## src/rtl/usb_serial_pkg.sv

```systemverilog
// Shared constants and helpers for the USB serial line path (sender and receiver).
package usb_serial_pkg;

  // Control and printable-range characters
  localparam logic [7:0] CHAR_CR    = 8'h0D;
  localparam logic [7:0] CHAR_LF    = 8'h0A;
  localparam logic [7:0] CHAR_BS    = 8'h08;
  localparam logic [7:0] CHAR_DEL   = 8'h7F;
  localparam logic [7:0] CHAR_SP    = 8'h20;
  localparam logic [7:0] CHAR_TILDE = 8'h7E;

  // Receiver state encoding
  localparam logic RX_COLLECT = 1'b0;
  localparam logic RX_HOLD    = 1'b1;

  typedef enum logic {
    ST_COLLECT = RX_COLLECT,
    ST_HOLD    = RX_HOLD
  } rx_state_e;

  function automatic logic is_terminator(input logic [7:0] b);
    return (b == CHAR_CR) || (b == CHAR_LF);
  endfunction

  function automatic logic is_erase(input logic [7:0] b);
    return (b == CHAR_BS) || (b == CHAR_DEL);
  endfunction

  function automatic logic is_printable(input logic [7:0] b);
    return (b >= CHAR_SP) && (b <= CHAR_TILDE);
  endfunction

endpackage

```

## src/rtl/usb_line_buffer.sv

```systemverilog
// Line shift register with length counter. Newest character sits in [7:0];
// pop undoes the last push; clear empties the line. Clear has priority.
module usb_line_buffer #(
  parameter int MAX_LEN = 32,
  parameter int LEN_W   = 6
) (
  input  logic                   clk,
  input  logic                   rst_n,
  input  logic                   push,
  input  logic [7:0]             push_byte,
  input  logic                   pop,
  input  logic                   clear,
  output logic [8*MAX_LEN-1:0]   data,
  output logic [LEN_W-1:0]       len,
  output logic                   full,
  output logic                   empty
);

  logic [8*MAX_LEN-1:0] data_q, data_d;
  logic [LEN_W-1:0]     len_q, len_d;

  assign full  = (len_q == LEN_W'(MAX_LEN));
  assign empty = (len_q == '0);
  assign data  = data_q;
  assign len   = len_q;

  // Next-state: push/pop are guarded against full/empty so callers need not care
  always_comb begin
    data_d = data_q;
    len_d  = len_q;
    if (clear) begin
      data_d = '0;
      len_d  = '0;
    end else if (push && !full) begin
      data_d = {data_q[8*MAX_LEN-9:0], push_byte};
      len_d  = len_q + LEN_W'(1);
    end else if (pop && !empty) begin
      data_d = data_q >> 8;
      len_d  = len_q - LEN_W'(1);
    end
  end

  // Buffer registers
  always_ff @(posedge clk or negedge rst_n) begin
    if (!rst_n) begin
      data_q <= '0;
      len_q  <= '0;
    end else begin
      data_q <= data_d;
      len_q  <= len_d;
    end
  end

endmodule

```

## src/rtl/usb_line_receiver.sv

```systemverilog
// Assembles bytes from usb_uart into lines with backspace editing and hands
// each completed line to a command decoder via valid/ready.
module usb_line_receiver
  import usb_serial_pkg::*;
#(
  parameter int MAX_LEN = 32,
  parameter int LEN_W   = 6
) (
  input  logic                  clk_48mhz,
  input  logic                  reset_n,
  input  logic [7:0]            uart_out_data,
  input  logic                  uart_out_valid,
  output logic                  uart_out_ready,
  output logic [8*MAX_LEN-1:0]  line_data,
  output logic [LEN_W-1:0]      line_len,
  output logic                  line_overflow,
  output logic                  line_valid,
  input  logic                  line_ready
);

  rx_state_e state_q, state_d;
  logic      overflow_q, overflow_d;
  logic      buf_push, buf_pop, buf_clear;
  logic      buf_full, buf_empty;

  usb_line_buffer #(
    .MAX_LEN (MAX_LEN),
    .LEN_W   (LEN_W)
  ) u_buf (
    .clk       (clk_48mhz),
    .rst_n     (reset_n),
    .push      (buf_push),
    .push_byte (uart_out_data),
    .pop       (buf_pop),
    .clear     (buf_clear),
    .data      (line_data),
    .len       (line_len),
    .full      (buf_full),
    .empty     (buf_empty)
  );

  // Handshake outputs decode the state register only, so no input-to-output path
  assign uart_out_ready = (state_q == ST_COLLECT);
  assign line_valid     = (state_q == ST_HOLD);
  assign line_overflow  = overflow_q;

  // Next-state and buffer control: classify accepted bytes, release line on ready
  always_comb begin
    state_d    = state_q;
    overflow_d = overflow_q;
    buf_push   = 1'b0;
    buf_pop    = 1'b0;
    buf_clear  = 1'b0;
    case (state_q)
      ST_COLLECT: begin
        if (uart_out_valid) begin
          if (is_terminator(uart_out_data)) begin
            // Empty lines (including the LF of CRLF) produce nothing
            if (!buf_empty) state_d = ST_HOLD;
          end else if (is_erase(uart_out_data)) begin
            buf_pop = 1'b1;
          end else if (is_printable(uart_out_data)) begin
            if (buf_full) overflow_d = 1'b1;
            else          buf_push   = 1'b1;
          end
        end
      end
      ST_HOLD: begin
        if (line_ready) begin
          buf_clear  = 1'b1;
          overflow_d = 1'b0;
          state_d    = ST_COLLECT;
        end
      end
      default: state_d = ST_COLLECT;
    endcase
  end

  // State and sticky overflow registers
  always_ff @(posedge clk_48mhz or negedge reset_n) begin
    if (!reset_n) begin
      state_q    <= ST_COLLECT;
      overflow_q <= 1'b0;
    end else begin
      state_q    <= state_d;
      overflow_q <= overflow_d;
    end
  end

endmodule

```

## config.mk

```make
export PLATFORM = asap7
export DESIGN_NAME = usb_line_receiver
export DESIGN_NICKNAME = d
export VERILOG_FILES = /design/src/rtl/usb_serial_pkg.sv /design/src/rtl/usb_line_buffer.sv /design/src/rtl/usb_line_receiver.sv
export SDC_FILE = /design/constraint.sdc
export NUM_CORES = 1
export LEC_CHECK = 0
export ABC_CLOCK_PERIOD_IN_PS = 555
export BUFFER_PORTS_ARGS = -buffer_cell BUFx3_ASAP7_75t_R
export CAP_MARGIN = 30
export CORE_MARGIN = 1
export CORE_UTILIZATION = 53
export CORNER = WC
export CTS_BUF_LIST = BUFx8_ASAP7_75t_R
export DETAILED_ROUTE_END_ITERATION = 8
export PLACE_DENSITY = 0.85
export SLEW_MARGIN = 20
export SYNTH_ARGS = -nofsm -noshare
export SYNTH_HDL_FRONTEND = slang
export SYNTH_SLANG_ARGS = --single-unit
```

## constraint.sdc

```tcl
# times in ps, capacitances in fF
create_clock -name clk_48mhz -period 555 [get_ports clk_48mhz]
set_clock_uncertainty 10 [all_clocks]
set_input_delay 27.75 -clock clk_48mhz [delete_from_list [all_inputs] [get_ports clk_48mhz]]
set_output_delay 27.75 -clock clk_48mhz [all_outputs]
set_load 2 [all_outputs]
```

## asap7_excerpts/config.mk

```make
# Excerpt of asap7/config.mk
# A value set with ?= is a default, which the design's own settings replace.
export DONT_USE_CELLS          = *x1p*_ASAP7* *xp*_ASAP7*
export DONT_USE_CELLS          += SDF* ICG*
export MIN_ROUTING_LAYER       ?= M2
export MIN_CLK_ROUTING_LAYER   ?= M4
export MAX_ROUTING_LAYER       ?= M7
```

## asap7_excerpts/tech.lef

```lef
# Excerpt of asap7/lef/asap7_tech_1x_201209.lef
LAYER M2
  TYPE ROUTING ;
  DIRECTION HORIZONTAL ;
  WIDTH 0.018 ;
  PITCH 0.045 0.036 ;
END M2
LAYER M3
  TYPE ROUTING ;
  DIRECTION VERTICAL ;
  PITCH 0.036 ;
  WIDTH 0.018 ;
END M3
LAYER M4
  TYPE ROUTING ;
  DIRECTION HORIZONTAL ;
  PITCH 0.048 ;
  WIDTH 0.024 ;
END M4
LAYER M5
  TYPE ROUTING ;
  DIRECTION VERTICAL ;
  PITCH 0.048 ;
  WIDTH 0.024 ;
END M5
LAYER M6
  TYPE ROUTING ;
  DIRECTION HORIZONTAL ;
  PITCH 0.064 ;
  WIDTH 0.032 ;
END M6
LAYER M7
  TYPE ROUTING ;
  DIRECTION VERTICAL ;
  PITCH 0.064 ;
  WIDTH 0.032 ;
  TYPE ROUTING ;
  DIRECTION VERTICAL ;
END M7
# Excerpt of asap7/lef/asap7sc7p5t_28_R_1x_220121a.lef
SITE asap7sc7p5t
  CLASS CORE ;
  SIZE 0.054 BY 0.270 ;
END asap7sc7p5t
```

## asap7_excerpts/setRC.tcl

```tcl
# Excerpt of asap7/setRC.tcl
# Resistance in kohm and capacitance in fF, per um of wire. Final timing uses extracted values instead.
set_layer_rc -layer M2 -resistance 4.62311E-02 -capacitance 1.84542E-01
set_layer_rc -layer M3 -resistance 3.63251E-02 -capacitance 1.53955E-01
set_layer_rc -layer M4 -resistance 2.03083E-02 -capacitance 1.89434E-01
set_layer_rc -layer M5 -resistance 1.93005E-02 -capacitance 1.71593E-01
set_layer_rc -layer M6 -resistance 1.18619E-02 -capacitance 1.76146E-01
set_layer_rc -layer M7 -resistance 1.25311E-02 -capacitance 1.47030E-01
set_wire_rc -signal -resistance 3.23151E-02 -capacitance 1.73323E-01
set_wire_rc -clock -resistance 5.13971E-02 -capacitance 1.44549E-01
```

## asap7_excerpts/cells.lib

```liberty
/* An excerpt, not the whole library; the values are those that the flow read. It holds, for a
   selection of cell families, the type with the most total area after synthesis of the first run.
   Some cells of the worst setup path after synthesis of the first run are included. Some of that
   path's arcs have their delay table, in full. All files have the units and conditions of the
   first. Other cells, attributes and tables are omitted. */
/* asap7/lib/NLDM/asap7sc7p5t_AO_RVT_SS_nldm_211120.lib.gz */
library (asap7sc7p5t_AO_RVT_SS_nldm_211120) {
  delay_model : table_lookup;
  capacitive_load_unit (1,ff);
  leakage_power_unit : "1pW";
  time_unit : "1ps";
  voltage_unit : "1V";
  nom_temperature : 100;
  nom_voltage : 0.63;
  operating_conditions (PVT_0P63V_100C) {
    process : 1;
    temperature : 100;
    voltage : 0.63;
  }
  cell (AO32x1_ASAP7_75t_R) {
    area : 0.11664;
    leakage_power () {
      value : 1602.66;
    }
    pin (Y) {
      direction : output;
      function : "(A1 * A2 * A3) + (B1 * B2)";
    }
    pin (A1) {
      direction : input;
      capacitance : 0.466978;
    }
    pin (A2) {
      direction : input;
      capacitance : 0.382854;
    }
    pin (A3) {
      direction : input;
      capacitance : 0.431154;
    }
    pin (B1) {
      direction : input;
      capacitance : 0.415392;
    }
    pin (B2) {
      direction : input;
      capacitance : 0.373094;
    }
  }
}
/* asap7/lib/NLDM/asap7sc7p5t_SEQ_RVT_SS_nldm_220123.lib */
library (asap7sc7p5t_SEQ_RVT_SS_nldm_220123) {
  cell (DFFASRHQNx1_ASAP7_75t_R) {
    area : 0.37908;
    leakage_power () {
      value : 4004.39;
    }
    pin (QN) {
      direction : output;
      function : "IQN";
    }
    pin (CLK) {
      direction : input;
      capacitance : 0.433982;
    }
    pin (D) {
      direction : input;
      capacitance : 0.527811;
    }
    pin (RESETN) {
      direction : input;
      capacitance : 0.704025;
    }
    pin (SETN) {
      direction : input;
      capacitance : 1.02641;
    }
    ff (IQN,IQNN) {
      clear : "!SETN";
      clocked_on : "CLK";
      next_state : "!D";
      preset : "!RESETN";
    }
  }
}
/* asap7/lib/NLDM/asap7sc7p5t_SIMPLE_RVT_SS_nldm_211120.lib.gz */
library (asap7sc7p5t_SIMPLE_RVT_SS_nldm_211120) {
  lu_table_template (delay_template_7x7_x1) {
    variable_1 : input_net_transition;
    variable_2 : total_output_net_capacitance;
  }
  cell (AND5x2_ASAP7_75t_R) {
    area : 0.2916;
    pin (Y) {
      direction : output;
      function : "(A * B * C * D * E)";
      timing () {
        related_pin : "C";
        timing_sense : positive_unate;
        timing_type : combinational;
        cell_rise (delay_template_7x7_x1) {
          index_1 ("5, 10, 20, 40, 80, 160, 320");
          index_2 ("5.76, 11.52, 23.04, 46.08, 92.16, 184.32, 368.64");
          values ( \
            "70.9554, 91.6468, 129.632, 203.747, 351.38, 646.402, 1236.32", \
            "72.3468, 93.0266, 131.027, 205.138, 352.777, 647.787, 1237.71", \
            "74.7982, 95.4919, 133.48, 207.583, 355.227, 650.216, 1240.16", \
            "79.0701, 99.7352, 137.756, 211.866, 359.515, 654.555, 1244.45", \
            "86.6662, 107.408, 145.431, 219.548, 367.184, 662.217, 1252.13", \
            "98.04, 119.258, 157.772, 232.202, 379.734, 674.775, 1264.7", \
            "113.651, 135.331, 174.222, 248.987, 397.139, 692.167, 1282.02" \
          );
        }
      }
    }
    pin (A) {
      direction : input;
      capacitance : 0.930814;
    }
    pin (B) {
      direction : input;
      capacitance : 0.885103;
    }
    pin (C) {
      direction : input;
      capacitance : 0.912315;
    }
    pin (D) {
      direction : input;
      capacitance : 0.881985;
    }
    pin (E) {
      direction : input;
      capacitance : 0.86807;
    }
  }
  cell (NAND2x1_ASAP7_75t_R) {
    area : 0.08748;
    leakage_power () {
      value : 1019.9;
    }
    pin (Y) {
      direction : output;
      function : "(!A) + (!B)";
    }
    pin (A) {
      direction : input;
      capacitance : 0.924899;
    }
    pin (B) {
      direction : input;
      capacitance : 0.924444;
    }
  }
  cell (NAND3x1_ASAP7_75t_R) {
    area : 0.16038;
    pin (Y) {
      direction : output;
      function : "(!A) + (!B) + (!C)";
      timing () {
        related_pin : "B";
        timing_sense : negative_unate;
        timing_type : combinational;
        cell_rise (delay_template_7x7_x1) {
          index_1 ("5, 10, 20, 40, 80, 160, 320");
          index_2 ("0.72, 1.44, 2.88, 5.76, 11.52, 23.04, 46.08");
          values ( \
            "17.8856, 22.6981, 32.112, 50.7017, 87.6856, 161.503, 308.995", \
            "19.4659, 24.2594, 33.7513, 52.361, 89.4912, 163.404, 310.882", \
            "22.8095, 27.6863, 37.286, 55.9581, 92.9541, 166.677, 314.229", \
            "29.8894, 35.0387, 44.4757, 63.1964, 100.179, 174.217, 321.617", \
            "40.4237, 47.2895, 58.9992, 77.869, 115.599, 189.073, 336.35", \
            "55.1163, 64.6572, 80.6851, 105.953, 145.408, 219.279, 366.286", \
            "77.0123, 89.8436, 110.815, 145.966, 199.598, 281.312, 428.899" \
          );
        }
      }
    }
    pin (A) {
      direction : input;
      capacitance : 1.2053;
    }
    pin (B) {
      direction : input;
      capacitance : 1.17111;
    }
    pin (C) {
      direction : input;
      capacitance : 1.11928;
    }
  }
}
```

# Yosys cells after proc, flatten, opt, wreduce, memory -nomap -nowiden
# Cells that the tools add are included.
word_totals:
  out_inout_bits: 265
  mem_bits_ro: 0
  latch_bits: 0
  wordCells: 60
  regBits: 264
  ramBits: 0
  in_bits: 12
  memories: 0
classes:
  reduce_logical: 10
  mux: 30
  n_bitwise: 1
  div_mod_pow: 0
  n_mul: 0
  n_eq_ne: 11
  order_cmp: 2
  addsub: 2
  shift: 0
op_table:
  columns: ["operator", "count"]
  rows:
  - ["two-way mux 256 bit", 3]
  - ["== test 8 x 4 -> 1 bit, second input constant", 3]
  - ["two-way mux 1 bit", 22]
  - ["two-way mux 6 bit", 3]
  - ["== test 8 x 7 -> 1 bit, second input constant", 1]
  - [">= comparator 8 x 6 -> 1 bit, second input constant", 1]
  - ["less-or-equal comparator 8 x 7 -> 1 bit, second input constant", 1]
  - ["inequality test 2 bit, second input constant", 4]
  - ["adder 6 x 1 -> 6 bit, second input constant", 1]
  - ["== test 6 bit, second input constant", 1]
  - ["logical NOT 6 bit", 1]
  - ["AND reduction 6 bit", 1]
  - ["subtractor 6 x 1 -> 6 bit, second input constant", 1]
  - ["inequality test 2 x 1 -> 1 bit, second input constant", 2]
  - ["one-hot mux 1 bit (2 select lines)", 2]
  - ["logical AND 1 bit", 3]
  - ["nonzero test 3 bit", 1]
  - ["logical NOT 1 bit", 2]
  - ["logical OR 1 bit", 2]
  - ["NOT 1 bit", 1]

# Depth between registers and ports, before layout
# Gate-level depths: netlist of the first run.
logic_depth:
  ltp_word: 10
  mapped_depth: 12
  ltp_nobuf: 9

# Modules after synthesis
# Synthesis of the first run repeated with hierarchy kept, for this count alone.
hier_totals:
  hier_cells: 1518
  hier_area_um2: 222.301
by_module_without_submodules:
  columns: ["mod", "n_inst", "area_each_um2", "seq_area_each_um2", "cells_per_inst"]
  rows:
  - ["usb_line_buffer", 1, 219.283, 99.319, 1490]
  - ["usb_line_receiver", 1, 3.018, 0.758, 28]

# Least setup slack after synthesis of the first run
# No wires, ideal clock.
synth_path:
  path_type: "reg-to-reg"
  from: "register u_buf.len_q[2], in the netlist u_buf.len[2]"
  to: "register u_buf.len_q[4], in the netlist u_buf.len[4]"
  path_slack_ps: -66.9
  arrival_time_ps: 576.3
  stages_incl_launch_ff: 13
  period_less_slack_ps: 621.9
  path_cell_list: "DFFASRHQNx1 > AND5x2 > AO21x1 > OR3x1 > BUFx6f > INVx3 > BUFx6f > BUFx2 > FAx1 > INVx1 > OR4x1 > NAND3x1 > AND3x1"
synth_via:
  elab_chain_cells: 10
  elab_cells_between_ends: 18
synth_rtl:
  columns: ["element", "line_no", "source"]
  rows:
  - ["start, declared", "usb_line_buffer.sv:20", "logic [LEN_W-1:0] len_q, len_d;"]
  - ["start signal, assigned", "usb_line_buffer.sv:50", "len_q <= len_d;"]
  - ["== test 6 bit", "usb_line_buffer.sv:22", "assign full = (len_q == LEN_W'(MAX_LEN));"]
  - ["two-way mux 1 bit", "usb_line_receiver.sv:63", "if (buf_full) overflow_d = 1'b1;"]
  - ["two-way mux 1 bit", "usb_line_receiver.sv:62", "end else if (is_printable(uart_out_data)) begin"]
  - ["two-way mux 1 bit", "usb_line_receiver.sv:60", "end else if (is_erase(uart_out_data)) begin"]
  - ["two-way mux 1 bit", "usb_line_receiver.sv:57", "if (is_terminator(uart_out_data)) begin"]
  - ["two-way mux 1 bit", "usb_line_receiver.sv:56", "if (uart_out_valid) begin"]
  - ["two-way mux 1 bit", "usb_line_receiver.sv:54", "case (state_q)"]
  - ["logical AND 1 bit", "usb_line_buffer.sv:34", "end else if (push && !full) begin"]
  - ["two-way mux 6 bit", "usb_line_buffer.sv:34", null]
  - ["two-way mux 6 bit", "usb_line_buffer.sv:31", "if (clear) begin"]
# Several ways; a longest one is shown, not always the timed one. The select of a mux whose other input is x is not followed.
# A chain may end at the register's enable or synchronous reset.

# Worst setup path in the final report of the first run
layout_path:
  from: "register u_buf.len_q[3], in the netlist u_buf.len[3]"
  to: "register u_buf.data_q[162], in the netlist u_buf.data[162]"
layout_via:
  elab_chain_cells: 10
  elab_cells_between_ends: 15
layout_rtl:
  columns: ["element", "line_no", "source"]
  rows:
  - ["== test 6 bit", "usb_line_buffer.sv:22", null]
  - ["two-way mux 1 bit", "usb_line_receiver.sv:63", null]
  - ["two-way mux 1 bit", "usb_line_receiver.sv:62", null]
  - ["two-way mux 1 bit", "usb_line_receiver.sv:60", null]
  - ["two-way mux 1 bit", "usb_line_receiver.sv:57", null]
  - ["two-way mux 1 bit", "usb_line_receiver.sv:56", null]
  - ["two-way mux 1 bit", "usb_line_receiver.sv:54", null]
  - ["logical AND 1 bit", "usb_line_buffer.sv:34", null]
  - ["two-way mux 256 bit", "usb_line_buffer.sv:34", null]
  - ["two-way mux 256 bit", "usb_line_buffer.sv:31", null]
  - ["end signal, assigned", "usb_line_buffer.sv:49", "data_q <= data_d;"]
  - ["end, declared", "usb_line_buffer.sv:19", "logic [8*MAX_LEN-1:0] data_q, data_d;"]
# Several ways; a longest one is shown, not always the timed one.

# Cells and area after synthesis of the first run, for the excerpt's cell types
synth_cells_by_type:
  columns: ["cell_type", "count", "total_area_um2"]
  rows:
  - ["DFFASRHQNx1", 264, 100.077]
  - ["NAND2x1", 497, 43.478]
  - ["AO32x1", 257, 29.976]
  - ["AND5x2", 1, 0.292]
  - ["NAND3x1", 1, 0.160]
  - ["types not in the excerpt (28)", 694, 46.656]
  - ["total", 1714, 220.639]

# Slew, load and delay along the worst setup path after synthesis of the first run
# No wires, ideal clock.
synth_path_start:
  path_type: "reg-to-reg"
  launch_clk_at_ps: 0.0
synth_arcs:
  columns: ["cell_type", "pins", "edge_in_out", "input_slew_ps", "fanout", "load_cap_fF", "arc_delay_ps", "t_out_ps"]
  rows:
  - ["DFFASRHQNx1", "CLK to QN", "rise to rise", 0.0, 7, 4.67, 109.1, 109.1]
  - ["AND5x2", "C to Y", "rise to rise", 86.2, 4, 2.87, 77.1, 186.2]
  - ["AO21x1", "A2 to Y", "rise to rise", 36.8, 1, 0.50, 32.3, 218.5]
  - ["OR3x1", "C to Y", "rise to rise", 15.7, 1, 1.12, 27.1, 245.6]
  - ["BUFx6f", "A to Y", "rise to rise", 21.5, 7, 6.57, 31.3, 276.9]
  - ["INVx3", "A to Y", "rise to fall", 21.9, 3, 3.18, 15.4, 292.3]
  - ["BUFx6f", "A to Y", "fall to fall", 15.8, 10, 6.93, 31.9, 324.1]
  - ["BUFx2", "A to Y", "fall to fall", 18.9, 10, 5.60, 44.7, 368.8]
  - ["FAx1", "CI to CON", "fall to rise", 34.7, 3, 1.98, 53.0, 421.8]
  - ["INVx1", "A to Y", "rise to fall", 95.2, 1, 0.51, 23.3, 445.0]
  - ["OR4x1", "C to Y", "fall to fall", 25.8, 2, 1.63, 67.4, 512.4]
  - ["NAND3x1", "B to Y", "fall to rise", 33.1, 1, 0.51, 26.0, 538.4]
  - ["AND3x1", "C to Y", "rise to rise", 30.8, 1, 0.53, 37.9, 576.3]
synth_capture:
  arrival_time_ps: 576.3
  required_ps: 509.4
  path_slack_ps: -66.9

==> results of run 1 <==
## report_power, final
part / internal, mW / switching, mW / total [mW] / leakage (nW)
Clock: 0.199 / 0.156 / 0.355 / 141
Combinational: 0.381 / 0.386 / 0.768 / 1640
Sequential: 0.584 / 0.169 / 0.754 / 569
## synth_stat cells (2+ instances only)
cell type	count	area, um2
DFFASRHQNx1	264	100
OR3x1	6	0.525
AO32x1	257	30.0
OR4x1	4	0.408
OA21x2	2	0.204
BUFx4f	2	0.233
AND2x2	5	0.437
AO21x1	7	0.612
AND3x1	3	0.262
BUFx6f	7	1.02
AOI211x1	2	0.350
NOR2x1	2	0.175
OR2x2	6	0.525
INVx1	271	11.9
NAND2x1	497	43.5
BUFx2	241	17.6
BUFx3	120	10.5
AND4x1	2	0.204
OAI21x1	2	0.233
## repair_timing
item                       CTS  global route
hold buffers                25             0
pin swaps                    0             1
hold endpoints to repair    86             0
setup endpoints to repair    5           221
cloned                       0             0
setup buffers                0             1
## flip-flops by register name (all words and copies together) (netlist names)
| register | flops |
|---|---|
| line_overflow | 1 |
| u_buf.data | 256 |
| line_valid | 1 |
| u_buf.len | 6 |
## final timing paths
| check | to | cells past startpoint |
|---|---|---|
| max in group asynchronous | u_buf.data[12] | 4 |
| hold / removal | u_buf.data[10] | 4 |
| hold reg to reg | u_buf.data[2] | 2 |
| min in group clk_48mhz | u_buf.len[4] | 5 |
| setup reg to reg | u_buf.data[162] | 9 |
| setup / recovery | u_buf.data[162] | 9 |
## final cells by class
cell class | count | area (um2)
tie cells | 264 | 11.5
flip-flops and latches | 264 | 100
multi-input cells | 806 | 79.2
well taps | 150 | 4.37
clock buffers | 41 | 7.17
repair buffers | 369 | 34.0
clock inverters | 12 | 0.598
fillers | 1974 | 163
inverters | 273 | 12.3
## logic make-up (layout without fill, tap and decap cells)
family	after synthesis	count (layout)	share of synthesized area (%)
other	1	264	0.0198
adder cells (fa/ha/maj)	1	1	0.0925
buffers and inverters	643	695	18.7
AO/OA/AOI/OAI	273	273	14.4
XOR/XNOR	1	1	0.0727
flip-flops	264	264	45.4
AND/OR/NAND/NOR	531	531	21.3
## worst reg2reg max path, stage by stage (launching register included)
cell and delay [ps]:
DFFASRHQNx1 98, AND5x2 55, AO21x1 31, OR3x1 52, BUFx6f 40, CKINVDCx14 14, BUFx6f 62, BUFx3 96
NAND2x1 29, AO32x1 52
## metal layers
metal	track usage, %	vias up
M1	-	5666
M2	27.7	8734
M3	24.3	1560
M4	4.54	217
M5	2.45	2
M6	0	0
M7	0	-
==> flow_metrics.py, run 1 <==
metrics = {
    "setup_path": {
        "crit_chain": "AND5x2 > AO21x1 > OR3x1 > BUFx6f > CKINVDCx14 > BUFx6f > BUFx3 > NAND2x1 > AO32x1",
        "cp-end-kind": "flop",
        "startpoint_type": "flop",
        "cpPeakStageDelay_ps": 98,
        "cp.arrival_ps": 648,
        "rrSetupSlack_ps": 2,
        "crit_fanout": 38,
        "cpMaxStageDelayCell": "DFFASRHQNx1",
        "crit_buf_inv": 4,
        "r2r_start": "u_buf.len[3]",
        "crit_top_cell": "BUFx6f",
        "critical-path-top-delay-family": "buffers and inverters",
        "crit_start": "u_buf.len[3]",
        "critical_path_class": "reg -> reg",
        "worst_ep_required_time_ps": 650,
    },
    "power_and_ir_drop": {
        "p_leak_nw": 2350,
        "ir_worst_vdd_mv": 2.70,
        "p_total_mw": 1.88,
        "p_per_area_nw_per_um2": 7530,
    },
    "final_layout": {
        "fin_util_pct": 60.5,
        "antennaDiodeCount": 0,
        "nets": 2025,
        "final_cell_mix": "NAND2x1, BUFx3, INVx1",
        "design_area_um2": 249,
        "layout-drive-gt1-share_pct": 21.3,
        "area_delta_synth_final_pct": 13.0,
        "final_cells": 2179,
        "final_common_cell": "NAND2x1",
    },
    "route": {
        "drt_pass1_iterations": 4,
        "totalWireLength_mm": 5.14,
        "drt-m2-wl_mm": 1.60,
        "wl_m3_mm": 2.58,
        "viasPerCell": 7.42,
        "routed-via-count": 16200,
        "ant_nets": 0,
        "drc": 0,
        "drt_iter0_drc": 659,
        "wl_per_cell_um": 2.36,
        "wl_m4_um": 799,
    },
    "synthesis": {
        "netlist_instances": 1714,
        "avgSynthCellArea_um2": 0.129,
        "syn_area_um2": 221,
        "yosysUniqueCellTypes": 33,
        "ys_warn_count": 1,
        "ys_seq_elements": 264,
        "seq_area_frac_synth_pct": 45.4,
        "synthArstFlopShare_pct": 100,
        "ys.flop_type": "DFFASRHQNx1",
    },
    "sta": {
        "fmax_mhz": 1810,
        "setup_violations": 0,
        "fin_hold_ws_ps": -5.03,
        "setup_tns_ps": 0,
        "min_period_ps": 553,
        "min_period_over_period_pct": 99.7,
        "hold_viol_final": 2,
        "slew_headroom_pct": 36.0,
        "worst_slew_pin_slew_ps": 205,
        "maxSlewViolCount": 0,
        "postLayoutSetupSlackWorst_ps": 1.62,
        "rsz0062_at_grt": "yes",
    },
    "global_routing": {
        "grt_max_degree": 76,
        "track_usage_pct": 12.0,
        "grt_pass1_wl_mm": 7.89,
        "grt_pass1_vias": 14600,
        "grt_overflow_total": 0,
    },
    "clock_network": {
        "cts_tree": "built",
        "worstSkewPairLatency_ps": 118,
        "cts.sinks": 264,
        "clk_pin_slew_worst_paths_ps": 23,
        "cts_root_buf": "BUFx8",
        "clk_path_buf_depth": 3,
        "h-tree-depth": 2,
        "cts_buffers": 34,
    },
    "placed_design": {
        "dp_hpwl_mm": 3.69,
        "place_area_um2": 239,
        "dp.cells": 2100,
        "place_congestion": 0.579,
        "port_buffers": 276,
        "dp_slack_ps": 4.48,
    },
    "floorplanning": {
        "ioPinCount": 277,
        "start_util_pct": 53.5,
        "die_w_um": 22.4,
        "die_h_um": 22.4,
        "std_cell_rows": 75,
        "dieArea_um2": 502,
        "fp.coreArea_um2": 412,
    },
    "flow_run": {
        "maxCapViolCount": 0,
    },
    "outcome": {
        "outcome": "complete, but fails checks",
        "violations": "hold timing",
    },
    "hold_path": {
        "hold_class": "in -> async",
    },
}
Note: power is estimated with default switching activity, not from simulation.
==> run 2: changes to the inputs <==
==> constraint.sdc (replaced) <==
# times in ps, capacitances in fF
create_clock -name clk_48mhz -period 555 [get_ports clk_48mhz]
set_clock_uncertainty 10 [all_clocks]
set_input_delay 111 -clock clk_48mhz [delete_from_list [all_inputs] [get_ports clk_48mhz]]
set_output_delay 111 -clock clk_48mhz [all_outputs]
set_load 2 [all_outputs]
==> run 2 against run 1 <==
The run ends with setup timing unresolved. Flip-flop and latch count did not move. Setup slack got worse by 4.3 ps. Combinational power barely moved. Worst hold slack improved by 21 ps. Via count rose by 0.20%. Clock power rose by 1%. Global-route usage barely moved.
==> flow_metrics.py, run 2 (synthesis results as in run 1) <==
metrics = {
    "setup_path": {
        "crit_fanout": 24,
        "crit_start": "u_buf.len[2]",
        "worst_ep_required_time_ps": 627,
        "reg2regPathDepth": 8,
        "cpMaxStageDelayCell": "DFFASRHQNx1",
        "timing.rr.end": "u_buf.data[35]",
        "r2r_start": "u_buf.len[2]",
        "cp-end-kind": "flop",
        "critical-path-top-delay-family": "buffers and inverters",
        "rrSetupSlack_ps": -3,
        "crit_buf_inv": 3,
        "critical_path_class": "reg -> reg",
        "cpPeakStageDelay_ps": 98,
        "crit_chain": "AND5x2 > AO21x1 > OR3x1 > BUFx6f > BUFx5 > BUFx5 > NAND2x1 > AO32x1",
        "startpoint_type": "flop",
        "cp.arrival_ps": 630,
        "crit_top_cell": "BUFx5",
    },
    "final_layout": {
        "antennaDiodeCount": 0,
        "largest_reg_flops": 256,
        "final_cells": 2173,
        "nFillCells": 1972,
        "final_common_cell": "NAND2x1",
        "area_delta_synth_final_pct": 12.9,
        "final_cell_mix": "NAND2x1, BUFx3, INVx1",
        "layout-drive-gt1-share_pct": 21.0,
        "nets": 2017,
        "fin_util_pct": 60.4,
    },
    "global_routing": {
        "grt_overflow_total": 0,
        "grt_max_degree": 73,
        "grt_pass1_vias": 14800,
        "grt_pass1_wl_mm": 7.94,
        "track_usage_pct": 12.0,
    },
    "sta": {
        "fin_hold_ws_ps": 15.9,
        "min_period_over_period_pct": 100,
        "maxSlewViolCount": 0,
        "postLayoutSetupSlackWorst_ps": -2.72,
        "worst_slew_pin_slew_ps": 168,
        "slew_headroom_pct": 47.5,
        "rsz0062_at_grt": "yes",
        "setup_violations": 7,
        "hold_viol_final": 0,
        "min_period_ps": 558,
        "fmax_mhz": 1790,
    },
    "floorplanning": {
        "die_h_um": 22.4,
        "ioPinCount": 277,
        "start_util_pct": 53.5,
        "std_cell_rows": 75,
        "fp.coreArea_um2": 412,
        "die_w_um": 22.4,
        "dieArea_um2": 502,
    },
    "route": {
        "wl_per_cell_um": 2.35,
        "viasPerCell": 7.46,
        "totalWireLength_mm": 5.12,
        "drt_pass1_iterations": 4,
        "routed-via-count": 16200,
        "ant_nets": 0,
        "drc": 0,
        "drt_iter0_drc": 533,
    },
    "clock_network": {
        "clk_path_buf_depth": 3,
        "cts_buffers": 34,
        "clk_pin_slew_worst_paths_ps": 23,
        "h-tree-depth": 2,
        "cts_root_buf": "BUFx8",
        "cts_tree": "built",
        "worstSkewPairLatency_ps": 117,
        "cts.sinks": 264,
    },
    "placed_design": {
        "dp_hpwl_mm": 3.71,
        "dp.cells": 2117,
        "place_congestion": 0.579,
        "port_buffers": 276,
    },
    "hold_path": {
        "hold_class": "in -> async",
    },
    "power_and_ir_drop": {
        "ir_worst_vdd_mv": 2.62,
        "p_per_area_nw_per_um2": 7560,
        "p_total_mw": 1.88,
        "p_leak_nw": 2350,
    },
    "outcome": {
        "outcome": "complete, but fails checks",
        "violations": "setup timing",
    },
    "flow_run": {
        "maxCapViolCount": 0,
    },
}
[run 2: cell types whose count changed in the layout (fill, tap and decap cells not counted)]
cell,before,now
BUFx12f,3,0
INVx1,282,283
BUFx4,0,1
BUFx2,47,31
BUFx6f,21,31
INVx6,1,0
INVx3,0,1
BUFx5,5,7
BUFx4f,3,2
[run 2: worst reg2reg max path: cells and delay by family, from the launching register on]
kind,cells,stage delay [ps]
buffers and inverters,3,204
and+or+nand+nor,3,139
DFF,1,98
AOI/OAI and AO/OA,2,73
[run 2: worst max-delay path by stage]
stage                                 end  depth (start not counted)
final                      u_buf.data[35]                          8
after global routing      u_buf.data[184]                          7
after CTS                 u_buf.data[217]                          9
after detailed placement  u_buf.data[217]                         11
after global placement    u_buf.data[203]                          8
after floorplan              u_buf.len[4]                         12
[run 2: timing repair]
item                                    CTS  global route
pin swaps                                 0             1
endpoints found under the hold margin    60             0
endpoints found under the setup margin    8           167
resized for setup                         0             9
hold buffers                              1             0
setup buffers                             0             1
[run 2: metrics by stage]
| stage | worst slack, ps | area, um2 | setup TNS, ps |
|---|---|---|---|
| finish | -2.72 | 249 | -5.14 |
| global route | -8.05 | 249 | -235 |
| CTS | 3.85 | 249 | 0 |
| detailed placement | -49.9 | 241 | -1638 |
| global placement | -24.1 | 240 | -1252 |
| floorplan | -42.3 | 232 | -52.2 |
[run 2: area by class of cell]
class                   instances  area (um2)  share of cell area [%]
well taps                     150        4.37                    1.76
multi-input cells             806        79.2                    31.8
tie cells                     264        11.5                    4.64
inverters                     273        12.3                    4.95
repair buffers                361        33.6                    13.5
clock inverters                13       0.598                   0.240
flip-flops and latches        264         100                    40.2
clock buffers                  42        7.35                    2.95
[run 2: layer usage]
| layer | wire [um] | global-route usage [%] | share of wire (%) |
|---|---|---|---|
| M2 | 1610 | 27.5 | 31 |
| M3 | 2590 | 24.6 | 51 |
| M4 | 731 | 3.73 | 14 |
| M5 | 186 | 3.12 | 3.6 |
| M6 | 0 | 0 | 0 |
| M7 | 0 | 0 | 0 |
[run 2: where the power goes]
part	switching (mW)	leakage (nW)	internal [mW]	total (mW)
sequential	0.171	569	0.584	0.756
combinational	0.385	1640	0.381	0.767
clock	0.156	144	0.203	0.359
==> run 3: changes to the inputs <==
Settings changed: CORE_MARGIN 1 to 1.2.
==> run 3 against run 2 <==
The flow now finishes without violations. First-iteration DRC count grew 7.1%. Count of clock-buffer cells in the layout shrank 3. Non-clock buffer count shrank 9. Cell count shrank 0.37%. Global-route usage shrank 0.51 points. Power shrank 0.79%. Fmax grew 1.3%. Register-to-register slack gained 7 ps. Sequential power is essentially flat. Clock power shrank 3%. Largest cell class unchanged.
==> flow_metrics.py, run 3 (synthesis results as in run 1) <==
metrics = {
    "floorplanning": {
        "std_cell_rows": 75,
        "dieArea_um2": 520,
        "start_util_pct": 53.5,
        "die_w_um": 22.8,
        "fp.coreArea_um2": 412,
        "die_h_um": 22.8,
        "ioPinCount": 277,
    },
    "route": {
        "drt_iter0_drc": 571,
        "viasPerCell": 7.41,
        "drc": 0,
        "ant_nets": 0,
        "routed-via-count": 16000,
        "totalWireLength_mm": 5.10,
        "drt_pass1_iterations": 4,
        "wl_per_cell_um": 2.35,
    },
    "clock_network": {
        "cts.sinks": 264,
        "worstSkewPairLatency_ps": 116,
        "cts_setup_buffers": 0,
        "clk_pin_slew_worst_paths_ps": 22,
        "cts_root_buf": "BUFx8",
        "cts_tree": "built",
        "cts_buffers": 35,
        "clk_path_buf_depth": 3,
        "h-tree-depth": 2,
    },
    "power_and_ir_drop": {
        "seqPwrFrac_pct": 40.4,
        "p_per_area_nw_per_um2": 7550,
        "clock_power_share_pct": 18.7,
        "switching_share_pct": 38.2,
        "ir_worst_vdd_mv": 2.91,
        "switchingPower_uw": 713,
        "p_int_mw": 1.15,
        "p_leak_nw": 2300,
        "power_frac_comb_pct": 40.9,
    },
    "setup_path": {
        "rrSetupSlack_ps": 5,
        "worst_ep_required_time_ps": 626,
        "startpoint_type": "flop",
        "timing.rr.end": "u_buf.data[140]",
        "crit_fanout": 34,
        "critical_path_class": "reg -> reg",
        "cp-end-kind": "flop",
        "reg2regPathDepth": 8,
        "cp.arrival_ps": 622,
        "r2r_start": "u_buf.len[4]",
    },
    "final_layout": {
        "area_delta_synth_final_pct": 12.0,
        "antennaDiodeCount": 0,
        "nFillCells": 1942,
        "layout-drive-gt1-share_pct": 20.8,
        "nets": 2009,
        "final_common_cell": "NAND2x1",
        "final_cells": 2165,
        "fin_util_pct": 60.0,
        "largest_reg_flops": 256,
        "final_cell_mix": "NAND2x1, BUFx3, INVx1",
        "regArea_um2": 100,
        "multi_input_area_um2": 79.2,
    },
    "sta": {
        "postLayoutSetupSlackWorst_ps": 4.51,
        "hold_viol_final": 0,
        "slew_headroom_pct": 42.1,
        "maxSlewViolCount": 0,
        "fmax_mhz": 1820,
        "min_period_over_period_pct": 99.2,
        "fin_hold_ws_ps": 5.62,
        "worst_slew_pin_slew_ps": 185,
        "min_period_ps": 550,
        "setup_violations": 0,
    },
    "placed_design": {
        "dp_slack_ps": -9.65,
        "dp.cells": 2108,
        "dp_hpwl_mm": 3.76,
        "place_congestion": 0.576,
        "port_buffers": 276,
    },
    "hold_path": {
        "hold_class": "in -> async",
    },
    "outcome": {
        "outcome": "complete, no violations",
    },
    "global_routing": {
        "grt_max_degree": 65,
        "grt_pass1_vias": 14600,
        "grt_overflow_total": 0,
        "track_usage_pct": 11.5,
        "grt_pass1_wl_mm": 7.93,
    },
    "flow_run": {
        "maxCapViolCount": 0,
    },
}
-- run 3: cell type report --
class | count | area share, %
flip-flops and latches | 264 | 40.5
multi-input cells | 806 | 32.0
repair buffers | 352 | 12.9
inverters | 273 | 4.98
tie cells | 264 | 4.67
clock buffers | 39 | 2.76
well taps | 150 | 1.77
clock inverters | 17 | 0.348
-- run 3: stage by stage --
stage               power (mW)  area [um2]  TNS (ps)
floorplan                 1.35         232     -52.2
global placement          1.51         239     -18.1
detailed placement        1.52         239     -61.7
CTS                       1.87         247         0
global route              1.93         247    -0.403
finish                    1.87         247         0
-- run 3: timing repair --
action,in CTS,in global routing
endpoints found under the setup margin,0,57
hold buffers,1,0
endpoints found under the hold margin,41,0
resized for setup,0,7
-- run 3: how the worst max path moves through the flow --
stage                      from              end  depth (start not counted)
2_1_floorplan      u_buf.len[0]     u_buf.len[4]                         12
6_report           u_buf.len[4]  u_buf.data[140]                          8
5_1_grt            u_buf.len[4]   u_buf.data[15]                          8
3_3_place_gp   uart_out_data[5]     u_buf.len[4]                         11
3_5_place_dp   uart_out_data[5]     u_buf.len[4]                         11
4_1_cts            u_buf.len[4]   u_buf.data[57]                          9
-- run 3: per-layer routing --
layer | share of wire, % | wire length (um) | up-vias | global-route usage [%]
M1 | - | - | 5636 | -
M2 | 31 | 1580 | 8629 | 26.2
M3 | 51 | 2570 | 1551 | 23.3
M4 | 15 | 766 | 222 | 4.29
M5 | 3.5 | 176 | 0 | 2.67
M6 | 0 | 0 | 0 | 0
M7 | 0 | 0 | - | 0
-- run 3: worst max-delay path, stage by stage, from the launching register on --
cell	delay (ps)
DFFASRHQNx1	100
AND5x2	60
AO21x1	32
OR3x1	50
BUFx6f	40
BUFx6f	47
BUFx10	72
NAND2x1	28
AO32x1	41
-- run 3: power groups by stage --
stage | registers, mW | logic, mW | clock network (mW)
after floorplan | 0.736 | 0.613 | 0
after global placement | 0.757 | 0.755 | 0
after global routing | 0.764 | 0.802 | 0.365
final | 0.755 | 0.764 | 0.349
after CTS | 0.752 | 0.767 | 0.349
after detailed placement | 0.758 | 0.764 | 0
